===== src/rtl/alu_pipe_pkg.sv =====
// Shared definitions for alu_pipe: opcode encoding, status flag bit positions,
// FSM state type and the parity helper.
package alu_pipe_pkg;

    typedef enum logic [4:0] {
        OP_ADD   = 5'd0,
        OP_ADC   = 5'd1,
        OP_SUB   = 5'd2,
        OP_SBB   = 5'd3,
        OP_INC   = 5'd4,
        OP_DEC   = 5'd5,
        OP_AND   = 5'd6,
        OP_OR    = 5'd7,
        OP_XOR   = 5'd8,
        OP_NOT   = 5'd9,
        OP_SHL1  = 5'd10,
        OP_SHR1  = 5'd11,
        OP_SAR1  = 5'd12,
        OP_ROL1  = 5'd13,
        OP_ROR1  = 5'd14,
        OP_PASSA = 5'd15,
        OP_CMP   = 5'd16,
        OP_MUL   = 5'd17
    } opcode_e;

    localparam int FLAG_CF = 5;
    localparam int FLAG_ZF = 4;
    localparam int FLAG_NF = 3;
    localparam int FLAG_VF = 2;
    localparam int FLAG_PF = 1;
    localparam int FLAG_AF = 0;

    typedef enum logic [1:0] {
        ST_IDLE = 2'd0,
        ST_BUSY = 2'd1,
        ST_HOLD = 2'd2
    } state_e;

    function automatic logic even_parity8(input logic [7:0] v);
        return ~^v;
    endfunction

endpackage


===== src/rtl/alu_pipe_mul.sv =====
// Iterative shift-add unsigned multiplier: one partial product per cycle.
// done is asserted combinationally during the last iteration with the full product.
module alu_pipe_mul
    import alu_pipe_pkg::*;
#(
    parameter int WIDTH = 16
) (
    input  logic               clk,
    input  logic               rst_n,
    input  logic               i_start,
    input  logic [WIDTH-1:0]   i_a,
    input  logic [WIDTH-1:0]   i_b,
    output logic               o_done,
    output logic [2*WIDTH-1:0] o_product
);

    localparam int CW = $clog2(WIDTH);
    localparam logic [CW-1:0] LAST = CW'(WIDTH - 1);

    logic               r_busy;
    logic [CW-1:0]      r_cnt;
    logic [2*WIDTH-1:0] r_acc;
    logic [2*WIDTH-1:0] r_mcand;
    logic [WIDTH-1:0]   r_mplier;
    logic [2*WIDTH-1:0] w_next_acc;

    assign w_next_acc = r_mplier[0] ? (r_acc + r_mcand) : r_acc;
    assign o_done     = r_busy && (r_cnt == LAST);
    assign o_product  = w_next_acc;

    always_ff @(posedge clk) begin
        if (!rst_n) begin
            r_busy   <= 1'b0;
            r_cnt    <= '0;
            r_acc    <= '0;
            r_mcand  <= '0;
            r_mplier <= '0;
        end else if (i_start) begin
            r_busy   <= 1'b1;
            r_cnt    <= '0;
            r_acc    <= '0;
            r_mcand  <= {{WIDTH{1'b0}}, i_a};
            r_mplier <= i_b;
        end else if (r_busy) begin
            if (r_cnt == LAST) begin
                r_busy <= 1'b0;
            end else begin
                r_acc    <= w_next_acc;
                r_mcand  <= r_mcand << 1;
                r_mplier <= r_mplier >> 1;
                r_cnt    <= r_cnt + 1'b1;
            end
        end
    end

endmodule


===== src/rtl/alu_pipe.sv =====
// Pipelined ALU with valid/ready handshake on both sides and a registered result.
// Define ALU_PIPE_MUL_EN to implement opcode 17 (MUL) with the iterative multiplier.
module alu_pipe
    import alu_pipe_pkg::*;
#(
    parameter int WIDTH = 16
) (
    input  logic             clk,
    input  logic             rst_n,
    input  logic             in_valid,
    output logic             in_ready,
    input  logic [WIDTH-1:0] A,
    input  logic [WIDTH-1:0] B,
    input  logic [4:0]       F,
    input  logic             Cin,
    output logic             out_valid,
    input  logic             out_ready,
    output logic [WIDTH-1:0] Result,
    output logic [5:0]       Status,
    output logic             err
);

    localparam int W1 = WIDTH + 1;

    state_e           r_state;
    state_e           w_next;
    logic [WIDTH-1:0] r_result;
    logic [5:0]       r_status;
    logic             r_err;

    logic             w_accept;
    logic             w_start;
    logic [WIDTH-1:0] w_opb;
    logic             w_cin;
    logic             w_sub;
    logic [WIDTH:0]   w_sum;
    logic             w_af_arith;
    logic             w_vf_arith;
    logic [WIDTH-1:0] w_res;
    logic [WIDTH-1:0] w_fres;
    logic             w_cf;
    logic             w_vf;
    logic             w_af;
    logic             w_err;
    logic             w_is_mul;
    logic [5:0]       w_status;

    assign in_ready  = (r_state == ST_IDLE) || ((r_state == ST_HOLD) && out_ready);
    assign out_valid = (r_state == ST_HOLD);
    assign w_accept  = in_valid && in_ready;
    assign w_start   = w_accept && w_is_mul;
    assign Result    = r_result;
    assign Status    = r_status;
    assign err       = r_err;

    // One shared WIDTH+1 adder/subtractor serves every arithmetic opcode.
    always_comb begin
        w_opb = B;
        w_cin = 1'b0;
        w_sub = 1'b0;
        case (F)
            OP_ADC:         w_cin = Cin;
            OP_SUB, OP_CMP: w_sub = 1'b1;
            OP_SBB: begin
                w_sub = 1'b1;
                w_cin = Cin;
            end
            OP_INC:         w_opb = WIDTH'(1);
            OP_DEC: begin
                w_opb = WIDTH'(1);
                w_sub = 1'b1;
            end
            default: ;
        endcase
        if (w_sub)
            w_sum = {1'b0, A} - {1'b0, w_opb} - W1'(w_cin);
        else
            w_sum = {1'b0, A} + {1'b0, w_opb} + W1'(w_cin);
        // Carry/borrow into bit 4 equals the carry/borrow out of bit 3.
        w_af_arith = A[4] ^ w_opb[4] ^ w_sum[4];
        if (w_sub)
            w_vf_arith = (A[WIDTH-1] != w_opb[WIDTH-1]) && (w_sum[WIDTH-1] != A[WIDTH-1]);
        else
            w_vf_arith = (A[WIDTH-1] == w_opb[WIDTH-1]) && (w_sum[WIDTH-1] != A[WIDTH-1]);
    end

    always_comb begin
        w_res    = '0;
        w_cf     = 1'b0;
        w_vf     = 1'b0;
        w_af     = 1'b0;
        w_err    = 1'b0;
        w_is_mul = 1'b0;
        case (F)
            OP_ADD, OP_ADC, OP_SUB, OP_SBB, OP_INC, OP_DEC: begin
                w_res = w_sum[WIDTH-1:0];
                w_cf  = w_sum[WIDTH];
                w_vf  = w_vf_arith;
                w_af  = w_af_arith;
            end
            OP_CMP: begin
                w_res = A;
                w_cf  = w_sum[WIDTH];
                w_vf  = w_vf_arith;
                w_af  = w_af_arith;
            end
            OP_AND:   w_res = A & B;
            OP_OR:    w_res = A | B;
            OP_XOR:   w_res = A ^ B;
            OP_NOT:   w_res = ~A;
            OP_PASSA: w_res = A;
            OP_SHL1: begin
                w_res = {A[WIDTH-2:0], 1'b0};
                w_cf  = A[WIDTH-1];
            end
            OP_SHR1: begin
                w_res = {1'b0, A[WIDTH-1:1]};
                w_cf  = A[0];
            end
            OP_SAR1: begin
                w_res = {A[WIDTH-1], A[WIDTH-1:1]};
                w_cf  = A[0];
            end
            OP_ROL1: begin
                w_res = {A[WIDTH-2:0], A[WIDTH-1]};
                w_cf  = A[WIDTH-1];
            end
            OP_ROR1: begin
                w_res = {A[0], A[WIDTH-1:1]};
                w_cf  = A[0];
            end
`ifdef ALU_PIPE_MUL_EN
            OP_MUL:   w_is_mul = 1'b1;
`endif
            default:  w_err = 1'b1;
        endcase
        // CMP reports the flags of the difference while returning A.
        w_fres   = (F == OP_CMP) ? w_sum[WIDTH-1:0] : w_res;
        w_status = '0;
        if (!w_err) begin
            w_status[FLAG_CF] = w_cf;
            w_status[FLAG_ZF] = (w_fres == '0);
            w_status[FLAG_NF] = w_fres[WIDTH-1];
            w_status[FLAG_VF] = w_vf;
            w_status[FLAG_PF] = even_parity8(w_fres[7:0]);
            w_status[FLAG_AF] = w_af;
        end
    end

`ifdef ALU_PIPE_MUL_EN
    logic               w_mul_done;
    logic [2*WIDTH-1:0] w_mul_product;
    logic [5:0]         w_mul_status;
    logic               w_mul_hi_nz;

    alu_pipe_mul #(.WIDTH(WIDTH)) u_mul (
        .clk       (clk),
        .rst_n     (rst_n),
        .i_start   (w_start),
        .i_a       (A),
        .i_b       (B),
        .o_done    (w_mul_done),
        .o_product (w_mul_product)
    );

    always_comb begin
        w_mul_hi_nz           = |w_mul_product[2*WIDTH-1:WIDTH];
        w_mul_status          = '0;
        w_mul_status[FLAG_CF] = w_mul_hi_nz;
        w_mul_status[FLAG_VF] = w_mul_hi_nz;
        w_mul_status[FLAG_ZF] = (w_mul_product[WIDTH-1:0] == '0);
        w_mul_status[FLAG_NF] = w_mul_product[WIDTH-1];
        w_mul_status[FLAG_PF] = even_parity8(w_mul_product[7:0]);
    end
`endif

    always_comb begin
        w_next = r_state;
        case (r_state)
            ST_IDLE, ST_HOLD: begin
                if (w_accept)
                    w_next = w_start ? ST_BUSY : ST_HOLD;
                else if (r_state == ST_HOLD && out_ready)
                    w_next = ST_IDLE;
            end
            ST_BUSY: begin
`ifdef ALU_PIPE_MUL_EN
                if (w_mul_done)
                    w_next = ST_HOLD;
`else
                w_next = ST_IDLE;
`endif
            end
            default: w_next = ST_IDLE;
        endcase
    end

    always_ff @(posedge clk) begin
        if (!rst_n) begin
            r_state  <= ST_IDLE;
            r_result <= '0;
            r_status <= '0;
            r_err    <= 1'b0;
        end else begin
            r_state <= w_next;
            if (w_accept && !w_is_mul) begin
                r_result <= w_res;
                r_status <= w_status;
                r_err    <= w_err;
            end
`ifdef ALU_PIPE_MUL_EN
            else if (r_state == ST_BUSY && w_mul_done) begin
                r_result <= w_mul_product[WIDTH-1:0];
                r_status <= w_mul_status;
                r_err    <= 1'b0;
            end
`endif
        end
    end

endmodule


===== config.mk =====
export PLATFORM = ihp-sg13g2
export DESIGN_NAME = alu_pipe
export DESIGN_NICKNAME = d
export VERILOG_FILES = /design/src/rtl/alu_pipe_pkg.sv /design/src/rtl/alu_pipe_mul.sv /design/src/rtl/alu_pipe.sv
export SDC_FILE = /design/constraint.sdc
export NUM_CORES = 1
export LEC_CHECK = 0
export BUFFER_PORTS_ARGS = -buffer_cell sg13g2_buf_2
export CORE_MARGIN = 20
export CORE_UTILIZATION = 69
export DETAILED_ROUTE_END_ITERATION = 7
export PLACE_DENSITY = 0.95
export SETUP_SLACK_MARGIN = 0.02
export SYNTH_ARGS = -nofsm -noshare
export SYNTH_HDL_FRONTEND = slang
export SYNTH_SLANG_ARGS = --single-unit
export TNS_END_PERCENT = 1

===== constraint.sdc =====
create_clock -name clk -period 4.1 [get_ports clk]
set_input_delay 0.615 -clock clk [delete_from_list [all_inputs] [get_ports clk]]
set_output_delay 0.615 -clock clk [all_outputs]
set_load 0.05 [all_outputs]

==> results by group, run 1 <==
Worst setup path
  • Reg2Reg Setup Slack: 2.55 ns
  • Reg2Reg Depth: 7
  • CP Capture Type: flop
  • WP data arrival: 3.45 ns
  • CP required: 4.18 ns
  • Critical Setup Path Class: in -> reg
  • CP Max Fanout: 8
  • Reg2reg end: Status[4]$_SDFFE_PN0P_
  • CP startpoint kind: input pin
  • Crit Reg-Reg Startpoint: r_state[1]$_SDFFE_PN0P_

Yosys
  • Cell with the most instances after synthesis: o21ai_1
  • Flops & latches, synth: 24
  • Synth top cells by count: 134 x o21ai_1, 101 x nor2_1, 98 x a21oi_1
  • Post-Syn Area: 0.0110 mm²
  • Register area share after synthesis: a little over a tenth
  • Post-Syn Instances: 1043
  • Syn avg cell area: 10.5 µm²
  • Ys flop type: dfrbpq_1
  • Syn. warnings: 1
  • Yosys cell types: 36
  • Synth area leaders: o21ai_1 11%, dfrbpq_1 11%, a21oi_1 8.1%
  • Synth area leader: o21ai_1
  • Yosys top cell area share: ~11%

Place
  • Routability cong.: 0.561
  • Placed cell count: 1108
  • Post-DP HPWL: 24.3 mm
  • Area after DPL: 0.0114 mm²
  • Pre-CTS setup slack: 0.657 ns
  • IO buf count: 66

Global routing
  • Largest net degree at the start of global routing: 9
  • Total track usage: 14.0%
  • Global-route wire length before repair: 47.4 mm
  • Initial antenna violation count: 0
  • Vias in the first global route: about 7500
  • Overflow left after global routing: 0

Timing
  • Max-fanout violation count: 0
  • Slew Viols, Final: 0
  • Period utilization: approximately 82%
  • RSZ-0062 raised after global routing: false
  • Final setup TNS: 0 ns
  • Max Fclk: slightly below 300 MHz
  • Final Worst Setup Slack: 0.722 ns
  • Setup violators final: 0
  • Relative slew slack: 79.1%
  • Final hold vios: 0
  • Worst Skew: 0.00803 ns
  • Hold slack: 0.303 ns
  • Post-layout minimum cycle time: about 3.4 ns
  • Worst Tran Pin Value: 0.525 ns

Cells and area
  • # diodes: 0
  • Share of cells above drive strength 1: under 10%
  • Final non-filler cell total: between 1000 and 1500
  • Area Growth Syn to Fin: 4.92%
  • Nets: 1157
  • Fillers: 742
  • Core Util, Final: 75.5%
  • Non-Filler Cell Area, Final: ~0.011 mm²

Min path
  • Hold EP: Result[13]$_SDFFE_PN0P_
  • Hold path depth: 2
  • HP Start: Result[13]$_SDFFE_PN0P_
  • Hold Crit Class: reg -> reg

Routing
  • Drt wl/cell: between 20 and 30 µm
  • DR DRC count: 0
  • DRT iter0 DRCs: 941
  • Vias: 8480
  • Vias per cell: 7.62
  • Total Wirelength: 29.8 mm
  • ANT nets after route: 0
  • Drt pass-1 iters: 5

Clocking
  • Root cell of the clock tree: buf_4
  • Reg clk slew, reported paths: roughly 0.050 ns
  • CTS tree: built
  • Post-CTS setup buffer count: 0
  • Clock sink count: 24
  • Hold_buf cts: 0
  • Clock tree buffer depth: 2
  • Cts repair resizes: 0
  • CTS buffer count: 5
  • H-Tree Depth: 2
  • Worst-Skew Late Latency: 0.20 ns

Outcome
  • Status: finished, final reports clean

Power and ir drop
  • Gate power share: approximately 55%
  • Sw Share: 41.5%
  • Tot Pwr: 974 µW
  • Internal Power: around 570 µW
  • Switching power total: approximately 400 µW
  • Clock power frac: under 10%
  • Seq pwr share: 35.3%
  • Max IR drop VDD: 1840 µV
  • Power Dens Cells: 84.7 mW/mm²
  • Pleak: 292 nW

Die
  • Die area: 0.0276 mm²
  • I/O pin total: 67
  • Overall die height: 166 µm
  • Die W: 166 µm
  • Tap Count: 0
  • Initial Utilization: between 70% and 80%
  • Core Region: ~0.015 mm²
  • Cell Rows: 32

Run
  • Max-Cap Viols: 0
## metal layers
layer / wire length [µm] / global-route usage, % / part of all wire [%] / vias to the layer above
Metal2: 12900 / 36.0 / 43 / 3792
Metal5: 280 / 0 / 0.94 / -
Metal4: 4090 / 0.958 / 14 / 56
Metal1: - / - / - / 3835
Metal3: 12500 / 21.0 / 42 / 797
## power by group through the flow
stage / sequential, mW / combinational (mW) / clock [mW]
after floorplan: 0.375 / 0.367 / 0
after global placement: 0.347 / 0.498 / 0
after detailed placement: 0.347 / 0.512 / 0
after CTS: 0.344 / 0.515 / 0.0973
after global routing: 0.344 / 0.574 / 0.106
final: 0.344 / 0.534 / 0.0961
## layout by cell type, fill, tap and decap left out, types with 7 or more instances in the layout
cell / n
or2_1: 21
and2_1: 30
nand3b_1: 10
nand4_1: 22
and3_1: 12
nor2_1: 101
a221oi_1: 44
nor3_1: 44
or4_1: 13
a21o_1: 31
buf_2: 66
dfrbpq_1: 24
xor2_1: 7
mux2_1: 10
tiehi: 24
inv_1: 38
a22oi_1: 36
nor2b_1: 23
nor4_1: 8
nand2b_1: 32
a21oi_1: 98
buf_1: 88
nand2_1: 84
nand3_1: 45
xnor2_1: 41
o21ai_1: 134
## flip-flops by register name, indices dropped and copies added, names as in the netlist
name / count
Result: 16
Status: 6
err: 1
r_state: 1
## final cells by class
cell class	instances	area, µm²	share of cell area (%)
Timing Repair Buffer	154	1240	10.8
Inverter	38	207	1.80
Tie cell	24	174	1.52
Multi-Input combinational cell	868	8630	75.1
Sequential cell	24	1180	10.2
Clock buffer	5	72.6	0.632
## worst max-delay path, stage by stage
cell and delay (ns):
buf_2 0.05, buf_1 0.16, nand2b_2 0.16, buf_1 0.19
buf_1 0.18, o21ai_1 0.23, xnor2_1 0.27, a21o_1 0.17
a221oi_1 0.26, o21ai_1 0.14, a21oi_2 0.18, xnor2_1 0.15
a221oi_1 0.21, nand4_1 0.15, a221oi_1 0.18, a21o_1 0.13
## how the worst max path moves through the flow
stage,from,to,slack [ns],cells past startpoint
4_1_cts,F[2],Status[4]$_SDFFE_PN0P_,0.85,16
3_5_place_dp,F[2],Status[4]$_SDFFE_PN0P_,0.66,16
5_1_grt,F[2],Status[4]$_SDFFE_PN0P_,0.59,16
6_report,F[2],Status[4]$_SDFFE_PN0P_,0.72,16
2_1_floorplan,F[4],Status[4]$_SDFFE_PN0P_,1.36,16
3_3_place_gp,F[2],Status[4]$_SDFFE_PN0P_,0.84,16
## cell families (layout without fill, tap and decap cells)
| group | count (synthesis) | count (layout) | synth area share [%] |
|---|---|---|---|
| AND/OR/NAND/NOR | 463 | 463 | 38.0 |
| multiplexers | 10 | 10 | 1.66 |
| buffers and inverters | 150 | 197 | 10.5 |
| flip-flops | 24 | 24 | 10.7 |
| XOR/XNOR | 48 | 48 | 6.36 |
| other | 1 | 24 | 0.0663 |
| AO/OA/AOI/OAI | 347 | 347 | 32.7 |
Power figures use the tool's default switching activity.
==> inputs of run 2 (changes only) <==
- ABC_AREA: default -> 1
- CORE_UTILIZATION: 69 -> 55
- PLACE_DENSITY: 0.95 -> 0.86
- clock period: 4.1 -> 2.95 ns (I/O delays scaled with it)
==> run 2 against run 1 <==
First-iteration DRC count shrank 64%. Sequential cell count is the same. Global-route usage shrank 3.8 points.
==> results by group, run 2 <==
Outcome
  • Status: finished, final reports clean

Place
  • Pre-CTS setup slack: -0.0830 ns (-0.740 ns)
  • IO buf count: 66 (unchanged)
  • Routability cong.: 0.542 (-3.3%)
  • Post-DP HPWL: 15.3 mm (-37%)

Yosys
  • Syn avg cell area: 9.77 µm² (-7.0%)
  • Synth area leaders: dfrbpq_1 17%, nand2_1 17%, nor2_1 9.4%
  • Synth top cells by count: 157 x nand2_1, 90 x inv_1, 89 x nor2_1
  • Syn. warnings: 1 (unchanged)
  • Yosys top cell area share: 17.1% (+6.0 points)
  • Post-Syn Instances: 705 (-32%)
  • Register area share after synthesis: 17.1% (+6.3 points)
  • Flops & latches, synth: 24 (unchanged)
  • Post-Syn Area: 0.00689 mm² (-37%)
  • Synth area leader: dfrbpq_1
  • Cell with the most instances after synthesis: nand2_1
  • Ys flop type: dfrbpq_1
  • Yosys cell types: 32 (-11%)

Cells and area
  • # diodes: 0 (unchanged)
  • Largest register FFs: 16 (unchanged)
  • Commonest non-fill, non-tap cell in the layout: nand2_1
  • Fillers: 691 (-6.9%)
  • Core Util, Final: 68.9% (-6.6 points)
  • Area Growth Syn to Fin: 17.9%
  • Most frequent cells in the layout: 154 x nand2_1, 90 x inv_1, 88 x nor2_1
  • Share of cells above drive strength 1: 13.7% (+6.3 points)
  • Nets: 891 (-23%)

Worst setup path
  • Reg2Reg Setup Slack: 1.56 ns (-0.99 ns)
  • CP Max Fanout: 4 (-4)
  • Crit path top cell by count: nand2_2
  • Crit Reg-Reg Startpoint: r_state[1]$_SDFFE_PN0P_
  • Critical Setup Path Class: in -> reg
  • CP max stage cell: a22oi_1
  • WP data arrival: 2.98 ns (-0.47 ns)
  • Reg2reg end: Result[10]$_SDFFE_PN0P_
  • CP startpoint kind: input pin
  • CP Capture Type: flop
  • Reg2Reg Depth: 8 (+1)
  • Largest stage delay on the critical path: 0.20 ns (-0.07 ns)
  • CP required: 3.02 ns (-1.16 ns)

Die
  • Core Region: 0.0118 mm² (-23%)
  • Tap Count: 0 (unchanged)
  • Die W: 152 µm (-8.5%)
  • Initial Utilization: 58.5% (-14 points)
  • Die area: 0.0231 mm² (-16%)
  • Cell Rows: 28 (-13%)
  • Overall die height: 152 µm (-8.5%)
  • I/O pin total: 67 (unchanged)

Routing
  • DRT iter0 DRCs: 339 (-64%)
  • Vias: 5190 (-39%)
  • Total Wirelength: 18.3 mm (-38%)
  • DR DRC count: 0 (unchanged)
  • Vias per cell: 6.13 (-20%)
  • Drt pass-1 iters: 5 (unchanged)
  • Drt wl/cell: 21.6 µm (-19%)
  • ANT nets after route: 0 (unchanged)

Min path
  • Hold path depth: 2 (unchanged)
  • Hold EP: Status[0]$_SDFFE_PN0P_
  • Hold Crit Class: reg -> reg
  • HP Start: Status[0]$_SDFFE_PN0P_

Global routing
  • GRT Metal3 Usage: 15.2% (-5.8 points)
  • Global-route wire length before repair: 28.7 mm (-39%)
  • Total track usage: 10.2% (-3.8 points)
  • Most Crowded Layer GR: Metal2
  • Overflow left after global routing: 0 (unchanged)
  • Largest net degree at the start of global routing: 9 (unchanged)
  • Vias in the first global route: 4767 (-36%)
  • Metal2 usage in global routing: 26.7% (-9.3 points)
  • GR Util Metal4: 0.629% (-0.33 points)
  • Initial antenna violation count: 0 (unchanged)

Clocking
  • H-Tree Depth: 2 (unchanged)
  • CTS buffer count: 5 (unchanged)
  • Root cell of the clock tree: buf_4
  • CTS tree: built
  • Worst-Skew Late Latency: 0.19 ns (about the same)
  • Clock sink count: 24 (unchanged)
  • Reg clk slew, reported paths: 0.05 ns (about the same)
  • Clock tree buffer depth: 2 (unchanged)

Power and ir drop
  • Tot Pwr: 1.12 mW (+15%)
  • Pleak: 260 nW (-11%)
  • Power Dens Cells: 138 mW/mm² (+63%)
  • Max IR drop VDD: 7610 µV (+310%)

Timing
  • Setup violators final: 0 (unchanged)
  • Slew Viols, Final: 0 (unchanged)
  • RSZ-0062 raised after global routing: true
  • Max Fclk: 344 MHz
  • Period utilization: a little under 100%
  • Max-fanout violation count: 0 (unchanged)
  • Final Worst Setup Slack: 0.0442 ns (-0.678 ns)
  • Post-layout minimum cycle time: roughly 2.9 ns
  • Hold slack: 0.314 ns (+0.0111 ns)
  • Relative slew slack: 85.3% (+6.2 points)
  • Final hold vios: 0 (unchanged)
  • Worst Tran Pin Value: 0.370 ns (-0.155 ns)
  • Worst Skew: 0.00560 ns (-0.00244 ns)

Run
  • Max-Cap Viols: 0 (unchanged)
## run 2: logic make-up (layout without fill, tap and decap cells)
family / after synthesis / after routing / synth area share [%]
AO/OA/AOI/OAI: 149 / 149 / 20.8
XOR/XNOR: 18 / 18 / 3.79
buffers and inverters: 119 / 238 / 10.9
flip-flops: 24 / 24 / 17.1
multiplexers: 2 / 2 / 0.527
other: 1 / 24 / 0.105
AND/OR/NAND/NOR: 392 / 392 / 46.8
## run 2: critical path, delay by kind of cell
family          cells  cell delay [ns]
compound gates      5             0.54
simple gates       14             1.20
mux                 1             0.16
buf+inv             7             0.51
xor+xnor            1             0.11
## run 2: power by group
| part | internal (mW) | total, mW | switching (mW) |
|---|---|---|---|
| logic | 0.181 | 0.508 | 0.326 |
| registers | 0.470 | 0.479 | 0.00856 |
| clock network | 0.0626 | 0.134 | 0.0713 |
## run 2: what timing repair did
item / in CTS / in global routing
hold buffers: 0 / 0
setup buffers: 0 / 20
setup endpoints to repair: 0 / 6
resized for setup: 0 / 11
## run 2: per-stage QoR
| step | instances | instance area, µm² | TNS [ns] |
|---|---|---|---|
| final | 847 | 8120 | 0 |
| after global routing | 847 | 8120 | -0.715 |
| after CTS | 827 | 7880 | 0 |
| after detailed placement | 822 | 7810 | -0.164 |
| after global placement | 822 | 7810 | 0 |
| after floorplan | 728 | 7060 | 0 |
## run 2: final cells by class
type                       instances  area, µm²  share of cell area, %
clock buffer                       5       72.6                  0.894
timing repair buffer             140       1200                   14.8
inverter                          93        512                   6.30
multi-input combinational        561       4990                   61.4
sequential                        24       1180                   14.5
tie                               24        174                   2.14
## run 2: worst max-delay path by stage
stage               from                     end  depth (start not counted)
global placement    F[3]  Status[4]$_SDFFE_PN0P_                         34
finish              F[4]  Status[4]$_SDFFE_PN0P_                         28
global route        F[4]  Status[4]$_SDFFE_PN0P_                         34
detailed placement  F[4]  Status[4]$_SDFFE_PN0P_                         34
CTS                 F[4]  Status[4]$_SDFFE_PN0P_                         32
floorplan           F[1]  Status[4]$_SDFFE_PN0P_                         30
## run 2: metal layers
layer	vias to the layer above	wire, µm	share of wire, %
Metal4	6	1830	10
Metal2	2275	8960	49
Metal3	334	7510	41
Metal1	2575	-	-
Metal5	-	21	0.11
==> inputs of run 3 (changes only) <==
- PLACE_DENSITY: 0.86 -> 0.8
- REMOVE_ABC_BUFFERS: default -> 1
- SLEW_MARGIN: default -> 20
==> run 3 against run 2 <==
The flow now finishes with violations (setup timing). Sequential power about the same. Maximum frequency decreased by 1.7%. Hold slack got worse by 0.0016 ns. Die area did not move. Utilization is 2.1 points higher. Register-to-register slack better by 0.08 ns. Global-route usage up 0.14 points. Critical path depth increased by 4.
==> results by group, run 3 (same netlist as run 2, synthesis figures left out) <==
Outcome
  • Status: finished with violations
  • Failing checks: setup timing

Worst setup path
  • Worst Setup SP: F[4]
  • Largest stage delay on the critical path: 0.16 ns (-0.04 ns)
  • Critical Setup Path Class: in -> reg
  • Crit Reg-Reg Startpoint: r_state[1]$_SDFFE_PN0P_
  • Reg2Reg Depth: 9 (+1)
  • CP Capture Type: flop
  • Crit path top cell by count: nand2_2
  • WP data arrival: 3.03 ns (+0.05 ns)
  • CP startpoint kind: input pin
  • Reg2Reg Setup Slack: 1.64 ns (+0.08 ns)
  • Reg2reg end: Status[4]$_SDFFE_PN0P_
  • CP required: 3.03 ns (about the same)
  • CP max stage cell: o21ai_1
  • CP Max Fanout: 4 (unchanged)

Min path
  • Hold path depth: 2 (unchanged)
  • HP Start: Status[0]$_SDFFE_PN0P_
  • Hold Crit Class: reg -> reg
  • Hold EP: Status[0]$_SDFFE_PN0P_

Timing
  • Max Fclk: 338 MHz (-1.7%)
  • Relative slew slack: 86.9% (+1.6 points)
  • Slew Viols, Final: 0 (unchanged)
  • Final setup TNS: -0.00583 ns (-0.00583 ns)
  • Post-layout minimum cycle time: 2.96 ns (+0.0501 ns)
  • Worst Skew: 0.00719 ns (+0.00159 ns)
  • RSZ-0062 raised after global routing: true
  • Max-fanout violation count: 0 (unchanged)
  • Setup violators final: 1 (+1)
  • Final Worst Setup Slack: -0.00583 ns (-0.0501 ns)
  • Final hold vios: 0 (unchanged)
  • Period utilization: 100% (+1.7 points)
  • Worst Tran Pin Value: 0.330 ns (-0.0401 ns)

Global routing
  • Initial antenna violation count: 0 (unchanged)
  • Vias in the first global route: 4828 (+1.3%)
  • Overflow left after global routing: 0 (unchanged)
  • Global-route wire length before repair: 28.7 mm (+0.13%)
  • Total track usage: 10.4% (+0.14 points)
  • Largest net degree at the start of global routing: 9 (unchanged)

Place
  • Area after DPL: 0.00796 mm² (+1.9%)
  • Post-DP HPWL: 15.7 mm (+2.5%)
  • Placed cell count: 842 (+2.4%)
  • IO buf count: 66 (unchanged)
  • Routability cong.: 0.515 (-5.0%)

Cells and area
  • # diodes: 0 (unchanged)
  • Non-Filler Cell Area, Final: 0.00837 mm² (+3.0%)
  • Storage cell area: 0.00118 mm² (unchanged)
  • Nets: 913 (+2.5%)
  • Area occupied by multi-input gates: 0.00506 mm² (+1.4%)
  • Fillers: 675 (-2.3%)
  • Final non-filler cell total: 869 (+2.6%)
  • Largest register FFs: 16 (unchanged)
  • Most frequent cells in the layout: 143 x nand2_1, 89 x buf_1, 87 x inv_1
  • Area Growth Syn to Fin: 21.4%
  • Commonest non-fill, non-tap cell in the layout: nand2_1
  • Share of cells above drive strength 1: 16.0% (+2.3 points)

Power and ir drop
  • Pleak: 245 nW (-5.5%)
  • Power Dens Cells: 136 mW/mm² (-1.2%)
  • Max IR drop VDD: 2820 µV (-63%)

Routing
  • Vias: 5311 (+2.3%)
  • Vias per cell: 6.11 (-0.26%)
  • Wire length on Metal3: 8.00 mm (+6.6%)
  • Drt wl/cell: 21.8 µm (+0.95%)
  • Drt pass-1 iters: 5 (unchanged)
  • DR DRC count: 0 (unchanged)
  • ANT nets after route: 0 (unchanged)
  • DRT Metal2 WL: 9.01 mm (+0.50%)
  • Metal4 wire length: 1.92 mm (+4.9%)
  • DRT iter0 DRCs: 373 (+10%)
  • Total Wirelength: 19.0 mm (+3.6%)

Die
  • Cell Rows: 28 (unchanged)
  • Die area: 0.0231 mm² (unchanged)
  • Die W: 152 µm (unchanged)
  • Overall die height: 152 µm (unchanged)
  • I/O pin total: 67 (unchanged)
  • Initial Utilization: 58.5% (unchanged)
  • Core Region: 0.0118 mm² (unchanged)
  • Tap Count: 0 (unchanged)

Clocking
  • H-Tree Depth: 2 (unchanged)
  • Hold_buf cts: 0 (unchanged)
  • Clock tree buffer depth: 2 (unchanged)
  • CTS buffer count: 5 (unchanged)
  • Root cell of the clock tree: buf_4
  • Clock sink count: 24 (unchanged)
  • Reg clk slew, reported paths: 0.05 ns (about the same)
  • Worst-Skew Late Latency: 0.19 ns (about the same)
  • CTS tree: built

Run
  • Max-Cap Viols: 0 (unchanged)
run 3: cell types whose count changed in the layout (fill, tap and decap cells not counted), sizes merged:
cell  before  now
buf      145  167
run 3: area by class of cell:
| class | instances | area share [%] |
|---|---|---|
| clock buffer | 5 | 0.867 |
| multi-input combinational | 561 | 60.4 |
| sequential | 24 | 14.1 |
| inverter | 93 | 6.18 |
| timing repair buffer | 162 | 16.4 |
| tie | 24 | 2.08 |
run 3: routing by layer:
layer / GRT usage, % / share of wire (%)
Metal5: 0 / 0.26
Metal4: 0.452 / 10
Metal3: 16.3 / 42
Metal2: 26.0 / 47
run 3: worst max-delay path by stage:
stage	endpoint	slack (ns)	cells past startpoint
2_1_floorplan	Status[4]$_SDFFE_PN0P_	-0.15	29
3_3_place_gp	Status[4]$_SDFFE_PN0P_	-0.01	28
3_5_place_dp	Status[4]$_SDFFE_PN0P_	-0.19	28
4_1_cts	Status[4]$_SDFFE_PN0P_	0.05	29
5_1_grt	Status[4]$_SDFFE_PN0P_	-0.15	32
6_report	Status[4]$_SDFFE_PN0P_	-0.006	32
run 3: what timing repair did:
item	CTS	global route
resized for setup	0	34
setup buffers	1	21
hold endpoints to repair	0	0
setup endpoints to repair	1	9
pin swaps	0	23
run 3: worst max-delay path: cells and delay by family:
family          cells  cell delay, ns
simple gates       25            1.90
compound gates      3            0.30
buf+inv             3            0.27
xor+xnor            1            0.11
run 3: power breakdown:
group / switching, mW / total (mW) / internal (mW)
registers: 0.00804 / 0.478 / 0.470
clock network: 0.0708 / 0.134 / 0.0626
logic: 0.335 / 0.529 / 0.194
run 3: metrics by stage:
| step | util, % | setup WS, ns | total power, mW | hold slack, ns |
|---|---|---|---|---|
| 5_1_grt | 71.0 | -0.154 | 1.20 | 0.325 |
| 3_3_place_gp | 67.5 | -0.0142 | 0.954 | 0.296 |
| 4_1_cts | 68.3 | 0.0471 | 1.10 | 0.313 |
| 3_5_place_dp | 67.5 | -0.193 | 0.969 | 0.299 |
| 2_1_floorplan | - | -0.148 | 0.808 | 0.436 |
| 6_report | 71.0 | -0.00583 | 1.14 | 0.312 |
